`config.mk`:
```
export PLATFORM = ihp-sg13g2
export DESIGN_NAME = pipe_add_sub_flat
export DESIGN_NICKNAME = d
export VERILOG_FILES = /design/src/rtl/pipe_add_sub_if.sv /design/src/rtl/pipe_add_sub.sv /design/src/flat_wrapper.sv
export SDC_FILE = /design/constraint.sdc
export NUM_CORES = 1
export LEC_CHECK = 0
export BUFFER_PORTS_ARGS = -buffer_cell sg13g2_buf_4
export CAP_MARGIN = 10
export CORE_MARGIN = 20
export CORE_UTILIZATION = 58
export CTS_CLUSTER_DIAMETER = 120
export CTS_CLUSTER_SIZE = 7
export DETAILED_ROUTE_END_ITERATION = 16
export GPL_ROUTABILITY_DRIVEN = 0
export GPL_TIMING_DRIVEN = 0
export PLACE_DENSITY = 0.86
export SLEW_MARGIN = 0
export SYNTH_ARGS = -nofsm -noshare
export SYNTH_HDL_FRONTEND = slang
export SYNTH_SLANG_ARGS = --single-unit
```
`constraint.sdc`:
```
create_clock -name clk -period 1.06 [get_ports clk]
set_input_delay 0.053 -clock clk [delete_from_list [all_inputs] [get_ports clk]]
set_output_delay 0.053 -clock clk [all_outputs]
set_load 0.05 [all_outputs]
```
`src/rtl/pipe_add_sub_if.sv`:
```
// Operand/result bus for pipe_add_sub: valid/ready in both directions.
interface pipe_add_sub_if #(
    parameter int WIDTH = 16
);
    logic [WIDTH-1:0] in_1;
    logic [WIDTH-1:0] in_2;
    logic             carry_in;
    logic             sub;
    logic             in_valid;
    logic             in_ready;
    logic [WIDTH-1:0] sum;
    logic             carry_out;
    logic             overflow;
    logic             out_valid;
    logic             out_ready;

    modport master (
        output in_1, in_2, carry_in, sub, in_valid, out_ready,
        input  in_ready, sum, carry_out, overflow, out_valid
    );

    modport slave (
        input  in_1, in_2, carry_in, sub, in_valid, out_ready,
        output in_ready, sum, carry_out, overflow, out_valid
    );
endinterface

```
`src/rtl/pipe_add_sub.sv`:
```
// Chunked pipelined adder/subtractor: one C-bit chunk per stage, operands
// skewed in, sum chunks deskewed out, latency STAGES, stall on out_ready.
module pipe_add_sub #(
    parameter int WIDTH  = 16,
    parameter int STAGES = 4
) (
    input logic           clk,
    input logic           rst,
    pipe_add_sub_if.slave bus
);
    localparam int C = WIDTH / STAGES;

    logic             en;
    logic             in_v;
    logic             in_c;
    logic [WIDTH-1:0] in_a;
    logic [WIDTH-1:0] in_b;

    assign en          = !bus.out_valid || bus.out_ready;
    assign bus.in_ready = en;

    // Acceptance register: B is inverted and the carry forced to 1 for subtract.
    always_ff @(posedge clk) begin
        if (rst) begin
            in_v <= 1'b0;
        end else if (en) begin
            in_v <= bus.in_valid;
            in_a <= bus.in_1;
            in_b <= bus.sub ? ~bus.in_2 : bus.in_2;
            in_c <= bus.sub | bus.carry_in;
        end
    end

    for (genvar k = 0; k < STAGES; k++) begin : stg
        localparam int LO = (k + 1) * C;
        localparam int HI = WIDTH - LO;

        logic          v;
        logic          cy;
        logic [LO-1:0] s;
        logic [C-1:0]  a_c;
        logic [C-1:0]  b_c;
        logic          c_i;
        logic          v_i;
        logic [LO-1:0] s_n;
        logic [C:0]    add;

        if (k == 0) begin : src
            assign a_c = in_a[C-1:0];
            assign b_c = in_b[C-1:0];
            assign c_i = in_c;
            assign v_i = in_v;
            assign s_n = add[C-1:0];
        end else begin : src
            assign a_c = stg[k-1].sk.a_sk[C-1:0];
            assign b_c = stg[k-1].sk.b_sk[C-1:0];
            assign c_i = stg[k-1].cy;
            assign v_i = stg[k-1].v;
            assign s_n = {add[C-1:0], stg[k-1].s};
        end

        assign add = {1'b0, a_c} + {1'b0, b_c} + {{C{1'b0}}, c_i};

        always_ff @(posedge clk) begin
            if (rst) begin
                v  <= 1'b0;
                cy <= 1'b0;
                s  <= '0;
            end else if (en) begin
                v  <= v_i;
                cy <= add[C];
                s  <= s_n;
            end
        end

        // Skew registers: the operand chunks not yet consumed, low chunk next.
        if (HI > 0) begin : sk
            logic [HI-1:0] a_sk;
            logic [HI-1:0] b_sk;
            logic [HI-1:0] a_up;
            logic [HI-1:0] b_up;

            if (k == 0) begin : up
                assign a_up = in_a[WIDTH-1:C];
                assign b_up = in_b[WIDTH-1:C];
            end else begin : up
                assign a_up = stg[k-1].sk.a_sk[HI+C-1:C];
                assign b_up = stg[k-1].sk.b_sk[HI+C-1:C];
            end

            always_ff @(posedge clk) begin
                if (en) begin
                    a_sk <= a_up;
                    b_sk <= b_up;
                end
            end
        end

        if (k == STAGES - 1) begin : fin
            logic ovf;
            // a^b^s at the MSB recovers the carry into it.
            always_ff @(posedge clk) begin
                if (rst) begin
                    ovf <= 1'b0;
                end else if (en) begin
                    ovf <= a_c[C-1] ^ b_c[C-1] ^ add[C-1] ^ add[C];
                end
            end
        end
    end

    assign bus.sum       = stg[STAGES-1].s;
    assign bus.carry_out = stg[STAGES-1].cy;
    assign bus.out_valid = stg[STAGES-1].v;
    assign bus.overflow  = stg[STAGES-1].fin.ovf;
endmodule

```
`src/flat_wrapper.sv`:
```
// flat-port wrapper written by rule: the top's interface ports become plain ports
module pipe_add_sub_flat 
#(
    parameter int WIDTH  = 16,
    parameter int STAGES = 4
)
  (clk, rst, bus_in_1, bus_in_2, bus_carry_in, bus_sub, bus_in_valid, bus_out_ready, bus_in_ready, bus_sum, bus_carry_out, bus_overflow, bus_out_valid);
  pipe_add_sub_if #(.WIDTH(WIDTH)) bus_i ();
  input logic clk;
  input logic rst;
  input wire logic [$bits(bus_i.in_1)-1:0] bus_in_1;
  input wire logic [$bits(bus_i.in_2)-1:0] bus_in_2;
  input wire logic [$bits(bus_i.carry_in)-1:0] bus_carry_in;
  input wire logic [$bits(bus_i.sub)-1:0] bus_sub;
  input wire logic [$bits(bus_i.in_valid)-1:0] bus_in_valid;
  input wire logic [$bits(bus_i.out_ready)-1:0] bus_out_ready;
  output wire logic [$bits(bus_i.in_ready)-1:0] bus_in_ready;
  output wire logic [$bits(bus_i.sum)-1:0] bus_sum;
  output wire logic [$bits(bus_i.carry_out)-1:0] bus_carry_out;
  output wire logic [$bits(bus_i.overflow)-1:0] bus_overflow;
  output wire logic [$bits(bus_i.out_valid)-1:0] bus_out_valid;
  assign bus_i.in_1 = bus_in_1;
  assign bus_i.in_2 = bus_in_2;
  assign bus_i.carry_in = bus_carry_in;
  assign bus_i.sub = bus_sub;
  assign bus_i.in_valid = bus_in_valid;
  assign bus_i.out_ready = bus_out_ready;
  assign bus_in_ready = bus_i.in_ready;
  assign bus_sum = bus_i.sum;
  assign bus_carry_out = bus_i.carry_out;
  assign bus_overflow = bus_i.overflow;
  assign bus_out_valid = bus_i.out_valid;
  pipe_add_sub #(.WIDTH(WIDTH), .STAGES(STAGES)) u_core (.clk(clk), .rst(rst), .bus(bus_i));
endmodule
```
**After elaboration in Yosys (flattened, before gate mapping)**

Index checks and enable logic that the tools add are counted.
W data, S select, Z words.

- Memories kept: 0
- Bits in latches: 0
- Output and inout bits: 20
- Logic and storage cells: 41
- ROM bits: 0
- Register bits: 131
- Bits in writable memories: 0
- Input port bits: 38

- $mul: 0
- Shifts and indexed selects: 0
- Reduce and logical (&&, ||, !) cells: 3
- $add $sub $neg: 8
- Div/mod/pow operators: 0
- Eq/ne operators: 0
- Order comparisons: 0
- Bitwise operators: 6
- Muxes and demuxes: 1

Operators with widths:

| operator | number |
|---|---|
| $add A4 B4 Y5 | 4 |
| $add A5 B1 Y5 | 4 |
| $mux W16 | 1 |
| $not A16 Y16 | 1 |
| $xor A1 B1 Y1 | 3 |
| $reduce_and A2 Y1 | 1 |
| $logic_not A1 Y1 | 1 |
| $logic_or A1 B1 Y1 | 1 |
| $not A1 Y1 | 1 |
| $or A1 B1 Y1 | 1 |

**Logic depth before layout (Yosys ltp)**

Gate-level depths: netlist of run 1.

- Word-level depth: 4
- Gate-level depth with buffers: 6
- Gate-level depth less buffers: 6

**Worst setup path before layout of run 1**

No wires, ideal clock.

- Path type: register to register
- From: register u_core.stg[3].v (netlist: u_core.bus.out_valid)
- To: register u_core.stg[2].sk.b_sk[0]
- Arrival time: 1.011 ns
- Path buffers: 2
- Setup time: 0.123 ns
- Stages on the path, launching flop included: 6
- Period minus slack after synthesis: 1.134 ns
- Slack: -0.074 ns
- Required time: 0.937 ns
- Cells stage by stage: dfrbpq_1 -> nor2b_2 -> inv_1 -> buf_2 -> buf_2 -> mux2_2

- Cells in the longest elaborated chain, start to end: 2

Ends and longest elaborated chain:

| item | line | text |
|---|---|---|
| start, declared | pipe_add_sub.sv:38 | `logic v;` |
| start signal, assigned | pipe_add_sub.sv:70 | `v <= v_i;` |
| $logic_not A1 Y1 | pipe_add_sub.sv:19 | `assign en = !bus.out_valid \|\| bus.out_ready;` |
| $logic_or A1 B1 Y1 | pipe_add_sub.sv:19 |  |
| named net bus_in_ready | flat_wrapper.sv:17 | `output wire logic [$bits(bus_i.in_ready)-1:0] bus_in_ready;` |
| end signal, assigned | pipe_add_sub.sv:94 | `b_sk <= b_up;` |
| end, declared | pipe_add_sub.sv:79 | `logic [HI-1:0] b_sk;` |

The timed path passes the listed nets, and every way through them passes these cells.
A chain may end at the register's enable or synchronous reset.

**Worst setup path after layout of run 1**

- From: register u_core.stg[3].v (netlist: u_core.bus.out_valid)
- To: register u_core.stg[0].s[3]

- Cells in the longest elaborated chain, start to end: 2

Ends and longest elaborated chain:

| item | line | text |
|---|---|---|
| $logic_not A1 Y1 | pipe_add_sub.sv:19 |  |
| $logic_or A1 B1 Y1 | pipe_add_sub.sv:19 |  |
| end signal, assigned | pipe_add_sub.sv:72 | `s <= s_n;` |
| end, declared | pipe_add_sub.sv:40 | `logic [LO-1:0] s;` |

Every way passes these cells.

==> run summary, run 1 <==
The timing startpoint of the critical path is u_core.bus.out_valid. The count of endpoints failing setup in the final report is 89. The synthesized design contains 131 register bits.

Dividing the detail-routed via count by the number of cells gives 6.168. The worst-path maximum fanout came out at 8. The clock sink count came out at 131.

Leaving out fill and tap cells, the most frequent cell in the layout is sg13g2_tiehi. The post-route core utilization is 88.55%. TritonCTS built the clock tree. At the later pin of the worst-skew pair, clock insertion delay measures between 0.4 and 0.5 ns.

The share of post-route cells with drive strength above 1 is about a quarter. The maximum single-stage delay on the critical path came out at 0.21 ns. The total count of hold-check failures in the final report came to 0. The final max-slew violation count came to 0. The post-route clock period utilization is 115.6%.

The via count is 5,459. The count of maximum capacitance violations is 0. For the pin with the worst max-slew slack, the measured transition is 0.2734 ns. The final routed wire length divided by cell count is 32.05 um.

The maximum ir drop on the vdd rail is 10.66 mV. The total routed wirelength came out at 28,370 um. The normalized max-slew margin came out at 89.10%. The number of routed nets with antenna violations is 0. Measured along the x axis, the die boundary spans 176.4 um. The gate count after technology mapping is 537.

The number of port buffers is 55. The CTS root buffer is sg13g2_buf_4. The repair_antennas step left the layout with diodes totalling 0. The critical path required time is 1.38 ns.

The die area is ~31,000 sq um. The final net count came out at 921. The number of warnings reported in the yosys synthesis log came out at 1. STA classifies the critical path endpoint as a flip-flop. The top-level I/O count is 58. The worst path in the final design needs a cycle of 1.226 ns, including I/O delays and setup. In this run, distinct cell masters in the synthesized netlist total 36. The placed instances occupy a cell area of between 10,000 and 15,000 sq um. The layout overhead on the synthesized area is 47.41%.

The path class of the tightest hold or removal check is in -> reg. The final worst slack is -0.1658 ns. In the layout the commonest cells are sg13g2_tiehi (131), sg13g2_dfrbpq_1 (123), sg13g2_buf_4 (89). The number of iterations in the first detailed-routing pass came out at 4. The startpoint identified for the worst hold timing path is bus_sub. The design area came out at 15,910 sq um. The H-tree was split into 5 levels. In this run the power density over the cells is 835.3 nW/um^2. Traced cell by cell, the critical path runs through nor2b_2 -> buf_2 -> buf_8 -> buf_16 -> nor3_2 -> a221oi_1 -> and3_1. The initial antenna violation count came out at 0.

The critical path is of the reg -> reg type. The run finished, with violations left. The clock buffer count from CTS came out at 49. The number of max-fanout violations in the final report came to 1. The global router's overall resource usage is 10.40%.

The beginning of the worst register-to-register path is u_core.bus.out_valid. The via count of the first global-routing pass is 5,060. The sum of internal, switching and leakage power came out at about 13,000 uW.

The clock-pin transition on the worst setup and hold timing paths is approximately 0.04 ns. The clock tree skew after final layout is 0.01234 ns. The maximum clock frequency is 0.8158 GHz. On the critical path the largest part of the delay comes from simple AND/OR/NAND/NOR gates.

The global route total overflow is 0. Summing every instance area after synthesis gives 10,800 sq um. The flop-to-flop setup slack is -0.17 ns. After synthesis, flip-flops and latches occupy 59.45% of the total area. The tapcell count came out at 0.

The half-perimeter wire length after detailed placement is about 15,000 um. The deepest clock path buffer count came out at 3. The starting density of the core came out at about 60%.

The die outline height is 176.4 um. STA puts the critical path data arrival time at 1.54 ns. The worst path buffer plus inverter count is 3. In this run the static leakage power is 0.3030 uW. Entering global routing, the biggest net connects 17 pins.

The first global-routing pass estimated ~36,000 um of wire. Setup repair after global routing could not meet its margin everywhere. The core area is 17,970 sq um. The worst setup path is launched from a flip-flop. The checks that failed: fanout limit, setup timing. The cell type of the slowest stage on the worst timing path is sg13g2_a221oi_1.

The first routing iteration left slightly below 500 violations. The average cell area after synthesis came out at 20.10 sq um. In this run the core area contains 35 standard-cell rows. The residual DRC count came out at 0.
-- cell type report --
| cell class | instances | area, sq um |
|---|---|---|
| Buffer | 30 | 635.0 |
| Multi-Input combinational cell | 365 | 4282 |
| Inverter | 7 | 43.55 |
| Timing Repair Buffer | 168 | 2691 |
| Fill cell | 477 | 2058 |
| Clock inverter | 3 | 16.33 |
| Clock buffer | 50 | 863.7 |
| Sequential cell | 131 | 6432 |
| Tie cell | 131 | 950.7 |
-- per-layer routing --
metal / vias to the layer above / global-route usage, % / wire, um
Metal1: 2514 / - / -
Metal2: 2582 / 29.72 / 15370
Metal3: 363 / 13.26 / 10170
Metal4: 0 / 0.7310 / 2830
Metal5: - / 0 / 0
-- timing repair --
| item | CTS | global route |
|---|---|---|
| endpoints found under the setup margin | 122 | 111 |
| endpoints found under the hold margin | 37 | 0 |
| setup buffers | 26 | 25 |
| gates resized for setup | 142 | 47 |
| hold buffers | 42 | 0 |
| pin swaps | 35 | 20 |
-- cell families (layout without fill, tap and decap cells) --
kind of cell	Yosys count	in the layout	share of synthesized area (%)
other	1	131	0.06723
multiplexers	65	65	10.94
XOR/XNOR	41	41	5.513
flip-flops	131	131	59.45
AO/OA/AOI/OAI	95	95	8.419
buffers and inverters	40	258	2.992
AND/OR/NAND/NOR	164	164	12.62
-- Yosys cell counts (all sizes together) --
master	number	share of area [%]
a21o	2	0.24
a21oi	65	5.6
a221oi	4	0.54
a22oi	4	0.40
and2	1	0.084
and3	7	0.82
and4	2	0.27
buf	33	2.6
dfrbpq	131	59
inv	7	0.35
mux2	65	11
nand2	77	5.2
nand2b	2	0.17
nand3	2	0.17
nand3b	2	0.24
nand4	3	0.30
nor2	44	3.0
nor2b	2	0.20
nor3	15	1.3
nor4	2	0.30
o21ai	20	1.7
or2	2	0.18
or3	1	0.12
or4	2	0.27
tiehi	1	0.067
xnor2	33	4.4
xor2	8	1.1
-- stage by stage --
step | hold WS [ns] | TNS [ns] | instances | worst slack, ns
floorplan | 0.1634 | 0 | 667 | 0.04843
global placement | 0.2324 | -1.063 | 722 | -0.03691
detailed placement | 0.2310 | -30.59 | 750 | -0.4665
CTS | 0.03259 | -2.078 | 867 | -0.1549
global route | 0.1079 | -9.806 | 885 | -0.1765
finish | 0.08586 | -5.769 | 885 | -0.1658
-- worst register-to-register path, stage delays in order, from the launching register on --
cell and delay (ns):
sg13g2_dfrbpq_2 0.19, sg13g2_nor2b_2 0.18, sg13g2_buf_2 0.16, sg13g2_buf_8 0.09
sg13g2_buf_16 0.07, sg13g2_nor3_2 0.04, sg13g2_a221oi_1 0.21, sg13g2_and3_1 0.17
-- where the power goes --
group	switching, uW	total (uW)	internal, uW
clock	1570	3830	2260
combinational	916	1770	851
sequential	350	7700	7350
total	2830	13300	10500
-- flip-flops by register name (all words and copies together) (netlist names) --
register / cells
u_core.stg.s: 24
u_core.stg.v: 3
u_core.in_a: 16
u_core.bus.carry_out: 1
u_core.in_v: 1
u_core.bus.sum: 16
u_core.stg.cy: 3
u_core.bus.overflow: 1
u_core.in_b: 16
u_core.in_c: 1
u_core.bus.out_valid: 1
u_core.stg.sk.a_sk: 24
u_core.stg.sk.b_sk: 24
-- final timing paths --
| path | end | cells after the start |
|---|---|---|
| worst max-delay path | u_core.stg[0].s[3] | 7 |
| worst min-delay path | u_core.in_b[8] | 4 |
| worst max register to register | u_core.stg[0].s[3] | 7 |
| worst min register to register | u_core.bus.sum[3] | 2 |
No activity file was read; power rests on OpenSTA's default activity.
==> run 2, diff against run 1 <==
Settings changed: SETUP_SLACK_MARGIN from default to 0.5, SLEW_MARGIN 0 to 20.
==> run 2 against run 1 <==
Effect of this change:
- the run still ends with fanout limit, setup timing unresolved
- fmax fell by 11%
- worst setup slack got worse by 0.15 ns
- clock power grew 3%
- register-to-register slack got worse by 0.15 ns
- design area is 8.0% higher
- total power grew 3.7%
- non-clock buffer count grew 15
- critical path type unchanged
==> run summary, run 2 (same netlist as run 1, synthesis figures left out) <==
The endpoint of the worst-slack reg-to-reg timing path is u_core.stg[0].s[3]. The type of the tightest min-delay check is in -> reg. The minimum clock period after layout is 1.379 ns. The relative contribution of combinational cells to total power came out at between 10% and 20%. For the final routed database, the setup TNS stands at -20.65 ns. The sum of internal, switching and leakage power is 13,780 uW. The power density relative to cell area came out at 801.4 nW/um^2.

The maximum single-stage delay on the critical path came out at 0.26 ns. Port buffering added 55 buffers. The die covers 31,130 sq um.

In this run the most critical hold path is launched from bus_out_ready. The total count of hold-check failures in the final report came out at 0. The horizontal die dimension came out at around 180 um. The total routed wirelength is 35,330 um. The top-level I/O count came out at 58. For this design, the slowest cell found on the critical path is sg13g2_dfrbpq_1. Internal power comes to 10,600 uW. The total overflow left after global routing is 0. The worst setup path is of the reg -> reg kind.

The tree is rooted in a sg13g2_buf_4. Setup repair after global routing could not meet its margin everywhere. The worst register-to-register path begins at u_core.in_a[0].

Dividing the detail-routed wire length by the instance count gives 39.25 um. The via count came out at a little over 6,000. The cell row count is 35.

In the final layout, the registers with the most flip-flops are u_core.stg.s (24), u_core.stg.sk.a_sk (24), u_core.stg.sk.b_sk (24). The worst setup path is launched from a flip-flop. Measured against its own limit, the worst slew margin works out to 85.96%. The clock buffer count from CTS is 49. In the layout the commonest cells are sg13g2_tiehi (131), sg13g2_dfrbpq_1 (111), sg13g2_buf_4 (72).

For the worst-skew pair, the clock arrives at the later sink with an insertion delay of 0.44 ns. The final max-slew violation count came to 0. The half-perimeter wire length after detailed placement is 14,470 um. The library cell used most frequently in the layout, excluding fill and tap cells, is sg13g2_tiehi. The number of iterations in the first detailed-routing pass is 5.

The number of cells on the worst reg-to-reg path came out at 5. The final reports fail on fanout limit, setup timing. The first global-routing pass estimated 40,590 um of wire. TritonCTS built the clock tree. STA classifies the critical path endpoint as a flip-flop. The maximum clock frequency came out at 0.7250 GHz. In this run, flip-flops and latches consume 56.4% of the power. In this run the remaining antenna-violating nets after routing total 0.

The starting density of the core is 60.07%. The data arrival at the endpoint of the critical path is ~1.7 ns. The tapcell count is 0.

The transition time of the tightest slew-check pin is 0.3519 ns. Across all register-to-register paths, the minimum setup slack is -0.32 ns. The tightest hold margin came out at 0.1073 ns. The die outline height is 176.4 um. The layout overhead on the synthesized area is 59.28%. The worst-path maximum fanout came out at 5. After detailed routing, the number of vias per cell comes to 6.792. The H-tree depth came out at 5. The number of buffers and inverters on the critical path is 0. The cell family with the largest share of critical-path delay is compound AO/OA/AOI/OAI gates.

The signal on the critical path passes through nor2_1 -> nor4_2 -> o21ai_1 -> a221oi_1 -> and3_1. The leakage dissipation is ~0.29 uW. The detailed router finished its first iteration with 742 violations. The final worst slack came out at -0.3193 ns. The flow ran to the end, but the final reports show violations. The share of post-route cells with drive strength above 1 came out at 33.89%. Max-cap violations in this run came to 0. The via count of the first global-routing pass was roughly 5,500. Setup violations remaining at the end of the flow were counted as 131. For this run, design rule violations remaining after detail routing come to 0. The worst hold path terminates at u_core.stg[2].cy. The net switching power figure is 3176 uW.

The initial antenna violation count came out at 0. The clock tree skew after final layout came out at ~0.013 ns. The switching part of the total power is 23.05%. Per report_power, the clock group accounts for 28.6% of the total. The maximum ir drop on the vdd rail is 16.03 mV. The number of max-fanout violations in the final report is 1. The clock-pin transition on the worst setup and hold timing paths came out at 0.05 ns. The post-route clock period utilization is 130.1%.

Across every metal layer, demand over resource in global routing totals about an eighth. The number of diodes added for antenna fixing is 0. The core area came out at 17,970 sq um. The final net count came out at 936.

OpenSTA, run right after detailed placement, puts the worst setup slack at -0.4895 ns. The critical path required time came out at 1.38 ns. The clock sink count came out at 131. The path length in cells of the critical path came out at 5. The deepest clock path buffer count is 3. The worst hold path cell count is 6. The largest net degree at the start of global routing is 17.
[run 2: cell types whose count changed in the layout (fill, tap and decap cells not counted), moves of 12 or more]
cell | previous run | this run
sg13g2_buf_16 | 18 | 40
sg13g2_a21oi_1 | 46 | 30
sg13g2_a21oi_2 | 19 | 35
sg13g2_buf_4 | 89 | 72
sg13g2_dfrbpq_2 | 8 | 20
sg13g2_buf_8 | 40 | 58
sg13g2_dfrbpq_1 | 123 | 111
[run 2: how the worst max path moves through the flow]
stage | from | to | slack (ns)
4_1_cts | u_core.bus.out_valid | bus_in_ready | -0.15
6_report | u_core.in_a[0] | u_core.stg[0].s[3] | -0.32
3_3_place_gp | u_core.bus.out_valid | u_core.bus.sum[13] | -0.009
5_1_grt | u_core.in_a[0] | u_core.stg[0].s[3] | -0.36
2_1_floorplan | u_core.bus.out_valid | u_core.stg[0].s[3] | 0.09
3_5_place_dp | u_core.bus.out_valid | u_core.stg[0].sk.a_sk[6] | -0.49
[run 2: final cells by class]
| class | count | area [sq um] |
|---|---|---|
| Tie cell | 131 | 950.7 |
| Fill cell | 240 | 776.6 |
| Timing Repair Buffer | 180 | 3498 |
| Inverter | 7 | 43.55 |
| Clock inverter | 3 | 16.33 |
| Buffer | 33 | 912.6 |
| Multi-Input combinational cell | 365 | 4456 |
| Clock buffer | 50 | 863.7 |
| Sequential cell | 131 | 6454 |
[run 2: timing repair]
action / in CTS / in global routing
setup buffers: 24 / 35
setup endpoints to repair: 151 / 151
hold buffers: 38 / 0
resized for setup: 158 / 116
endpoints found under the hold margin: 37 / 0
pin swaps: 22 / 24
[run 2: per-stage QoR]
stage                     cells  instance area [sq um]  utilization (%)
after floorplan             667                  12030                -
after global placement      722                  12820            71.36
after detailed placement    750                  13030            72.49
after CTS                   865                  16030            89.21
after global routing        900                  17200            95.68
final                       900                  17200            95.68
[run 2: worst register-to-register path: cells and delay by family, from the launching register on]
kind	cells	stage delay, ns
AND/OR/NAND/NOR	3	0.48
AO/OA/AOI/OAI	2	0.50
flip-flops	1	0.26
[run 2: metal layers]
layer | wire, um | track usage [%] | up-vias
Metal5 | 57 | 0 | -
Metal4 | 4925 | 1.930 | 11
Metal3 | 12300 | 14.92 | 542
Metal2 | 18040 | 32.31 | 3012
Metal1 | - | - | 2548
[run 2: power groups by stage]
stage	logic (uW)	registers, uW	clock network [uW]
after floorplan	861	7730	0
after global placement	1280	7660	0
after detailed placement	1350	7690	0
after CTS	1590	7650	3660
after global routing	2160	7800	4110
final	2070	7770	3940
==> run 3, diff against run 2 <==
Settings changed: MAX_ROUTING_LAYER from default to Metal4.
==> run 3 against run 2 <==
Effect of this change:
- utilization is 0.58 points lower
- critical path depth rose by 4
- largest power group unchanged
- total power down 0.42%
- the run still ends with fanout limit, setup timing unresolved
- highest routed layer is now Metal4
- critical path type unchanged
==> run summary, run 3 (same netlist as run 1, synthesis figures left out) <==
The power density relative to cell area came out at 802.9 nW/um^2. The total count of hold-check failures in the final report is 0. The data arrival at the endpoint of the critical path is ~1.6 ns. The final worst slack came out at -0.2750 ns. Combinational logic burns 14.9% of the power.

The layout overhead on the synthesized area came out at 58.32%. The initial DRC count came out at about 590. In this run switching power makes up 22.84% of total power.

The deepest clock path buffer count is 3. The worst pin sits at a relative slew slack of 88.24%. The design received a total of 0 well taps at floorplan. The half-perimeter wire length after detailed placement came out at 14,470 um. The die area came out at 31,130 sq um. The number of port buffers came out at 55. The minimum clock period after layout is 1.335 ns. In this run the worst hold path is classified as in -> reg. The maximum ir drop on the vdd rail came out at 10.08 mV. The first global-routing pass estimated between 40,000 and 50,000 um of wire. The Metal3 routed wirelength came out at approximately 12,000 um.

For the final routed database, the setup TNS stands at -14.74 ns. The final max-slew violation count is 0. Dividing the final minimum period by the clock period gives 125.9%. The run finished, with violations left. In the final layout, the registers with the most flip-flops are u_core.stg.s (24), u_core.stg.sk.a_sk (24), u_core.stg.sk.b_sk (24). The largest net degree at the start of global routing came out at 17. The initial antenna violation count came out at 0. The number of diodes added for antenna fixing is 0. Clock latency on the worst-skew pair, taken at its later pin, is ~0.44 ns.

The maximum single-stage delay on the critical path came out at 0.21 ns. The die outline height is about 180 um. After detailed routing, the number of remaining DRC violations is 0. The top-level I/O count came out at a little under 60. In this run the standard cell core region covers 17,970 sq um.

Setup repair after global routing could not meet its margin everywhere. The checks that failed: fanout limit, setup timing. The storage element area is 6452 sq um. In this run the remaining antenna-violating nets after routing total 0.

The via count is 6,021. Of the total power, the clock network draws 28.5%. The worst setup path is launched from a flip-flop.

The critical path required time is 1.33 ns. The cell family contributing the most delay on the critical path is buffers and inverters. The filler cell count came out at 269.

TritonCTS built the clock tree. The library cells used most frequently in the layout, excluding fill and tap cells, are sg13g2_tiehi (131), sg13g2_dfrbpq_1 (112), sg13g2_buf_4 (72). The initial utilization of the core area, before any placement, comes to about three fifths. The total routed wirelength is between 30,000 and 40,000 um. In the final layout, the share of cells above drive strength 1 is 33.15%. The multi-input combinational cells in the finished layout cover a total of 4447 sq um. The count of endpoints failing setup in the final report came out at 131.

Clock tree synthesis selected as its root buffer the cell sg13g2_buf_4. The clock tree skew after final layout is ~0.018 ns. By startpoint and endpoint, the worst setup path is classified as reg -> reg. The sequential share of power came out at between 50 and 60%.

Across the run, the number of max-cap violations was 0. The post-route core utilization is 95.10%. The transition time of the tightest slew-check pin came out at 0.2948 ns.

The tightest hold margin came out at 0.1223 ns. Leaving out fill and tap cells, the most frequent cell in the layout is sg13g2_tiehi. Walking the worst path, the cells encountered are nor2b_2 -> buf_2 -> buf_1 -> buf_2 -> buf_8 -> buf_16 -> buf_16 -> nor2_1 -> nor3_1. The sum of internal, switching and leakage power is 13,720 uW.

The global router's overall resource usage came out at 16.22%. The net switching power figure is 3135 uW. The horizontal die dimension is around 180 um.

The via count of the first global-routing pass came out at between 5,000 and 6,000. The number of max-fanout violations in the final report is 1. The H-tree depth is 5. The routed design uses 4765 um of Metal4 wire.

Using the TritonRoute via totals, the vias-per-cell ratio works out to 6.697. STA classifies the critical path endpoint as a flip-flop. The final net count is 935. The clock buffer count from CTS came out at 49. The final routed wire length divided by cell count came out at 38.29 um.

The maximum clock frequency came out at 0.7491 GHz. The worst path buffer plus inverter count is 6. The number of iterations in the first detailed-routing pass came out at 5. The clock drives ~130 sinks. The global route total overflow came out at 0.

The clock-pin transition on the worst setup and hold timing paths came out at 0.05 ns. The analysis attributes to cell leakage a power of roughly 0.29 uW. The worst-path maximum fanout is 8.

The Metal2 wire length came out at 17,470 um. The worst setup timing slack at the placement stage came out at -0.4895 ns. The floorplan has 35 rows. The cell type of the slowest stage on the worst timing path is sg13g2_nor3_1. The cell-internal power is approximately 11,000 uW.
## run 3: layer usage
layer   track usage (%)  up-vias  share of wire (%)
Metal1                -     2538                  -
Metal2            32.49     2938                 51
Metal3            14.71      545                 35
Metal4            1.930        0                 14
Metal5                -        -                  0
## run 3: worst paths after layout
path | from | endpoint | slack, ns | cells after the start
worst max-delay path | u_core.bus.out_valid | u_core.stg[1].s[5] | -0.28 | 9
worst max register to register | u_core.bus.out_valid | u_core.stg[1].s[5] | -0.28 | 9
worst min-delay path | rst | u_core.bus.overflow | 0.12 | 4
worst min register to register | u_core.stg[2].s[4] | u_core.stg[2].s[4] | 0.30 | 2
## run 3: power by group through the flow
| stage | clock (uW) | combinational (uW) | sequential (uW) |
|---|---|---|---|
| after floorplan | 0 | 861 | 7730 |
| after global placement | 0 | 1280 | 7660 |
| after global routing | 4090 | 2140 | 7790 |
| after detailed placement | 0 | 1350 | 7690 |
| after CTS | 3660 | 1590 | 7650 |
| final | 3920 | 2050 | 7760 |
## run 3: stage by stage
stage               instance area, sq um  cells
global route                       17090    899
global placement                   12820    722
finish                             17090    899
CTS                                16030    865
detailed placement                 13030    750
floorplan                          12030    667
## run 3: cell type report
type	instances	area share [%]
plain buffers	33	5.159
tie cells	131	5.563
multi-input cells	365	26.02
inverters	7	0.2548
clock buffers	50	5.053
clock inverters	3	0.09554
repair buffers	179	20.11
flip-flops and latches	131	37.75
## run 3: worst register-to-register path: stages (launching register included)
cell	delay (ns)
sg13g2_dfrbpq_2	0.19
sg13g2_nor2b_2	0.17
sg13g2_buf_2	0.12
sg13g2_buf_1	0.08
sg13g2_buf_2	0.09
sg13g2_buf_8	0.10
sg13g2_buf_16	0.08
sg13g2_buf_16	0.07
sg13g2_nor2_1	0.06
sg13g2_nor3_1	0.21
## run 3: timing repair
action                                  in CTS  in global routing
gates cloned                                 0                  0
endpoints found under the hold margin       37                  0
setup buffers                               24                 34
hold buffers                                38                  0
gates resized for setup                    158                106
pin swaps                                   22                 23
endpoints found under the setup margin     151                151
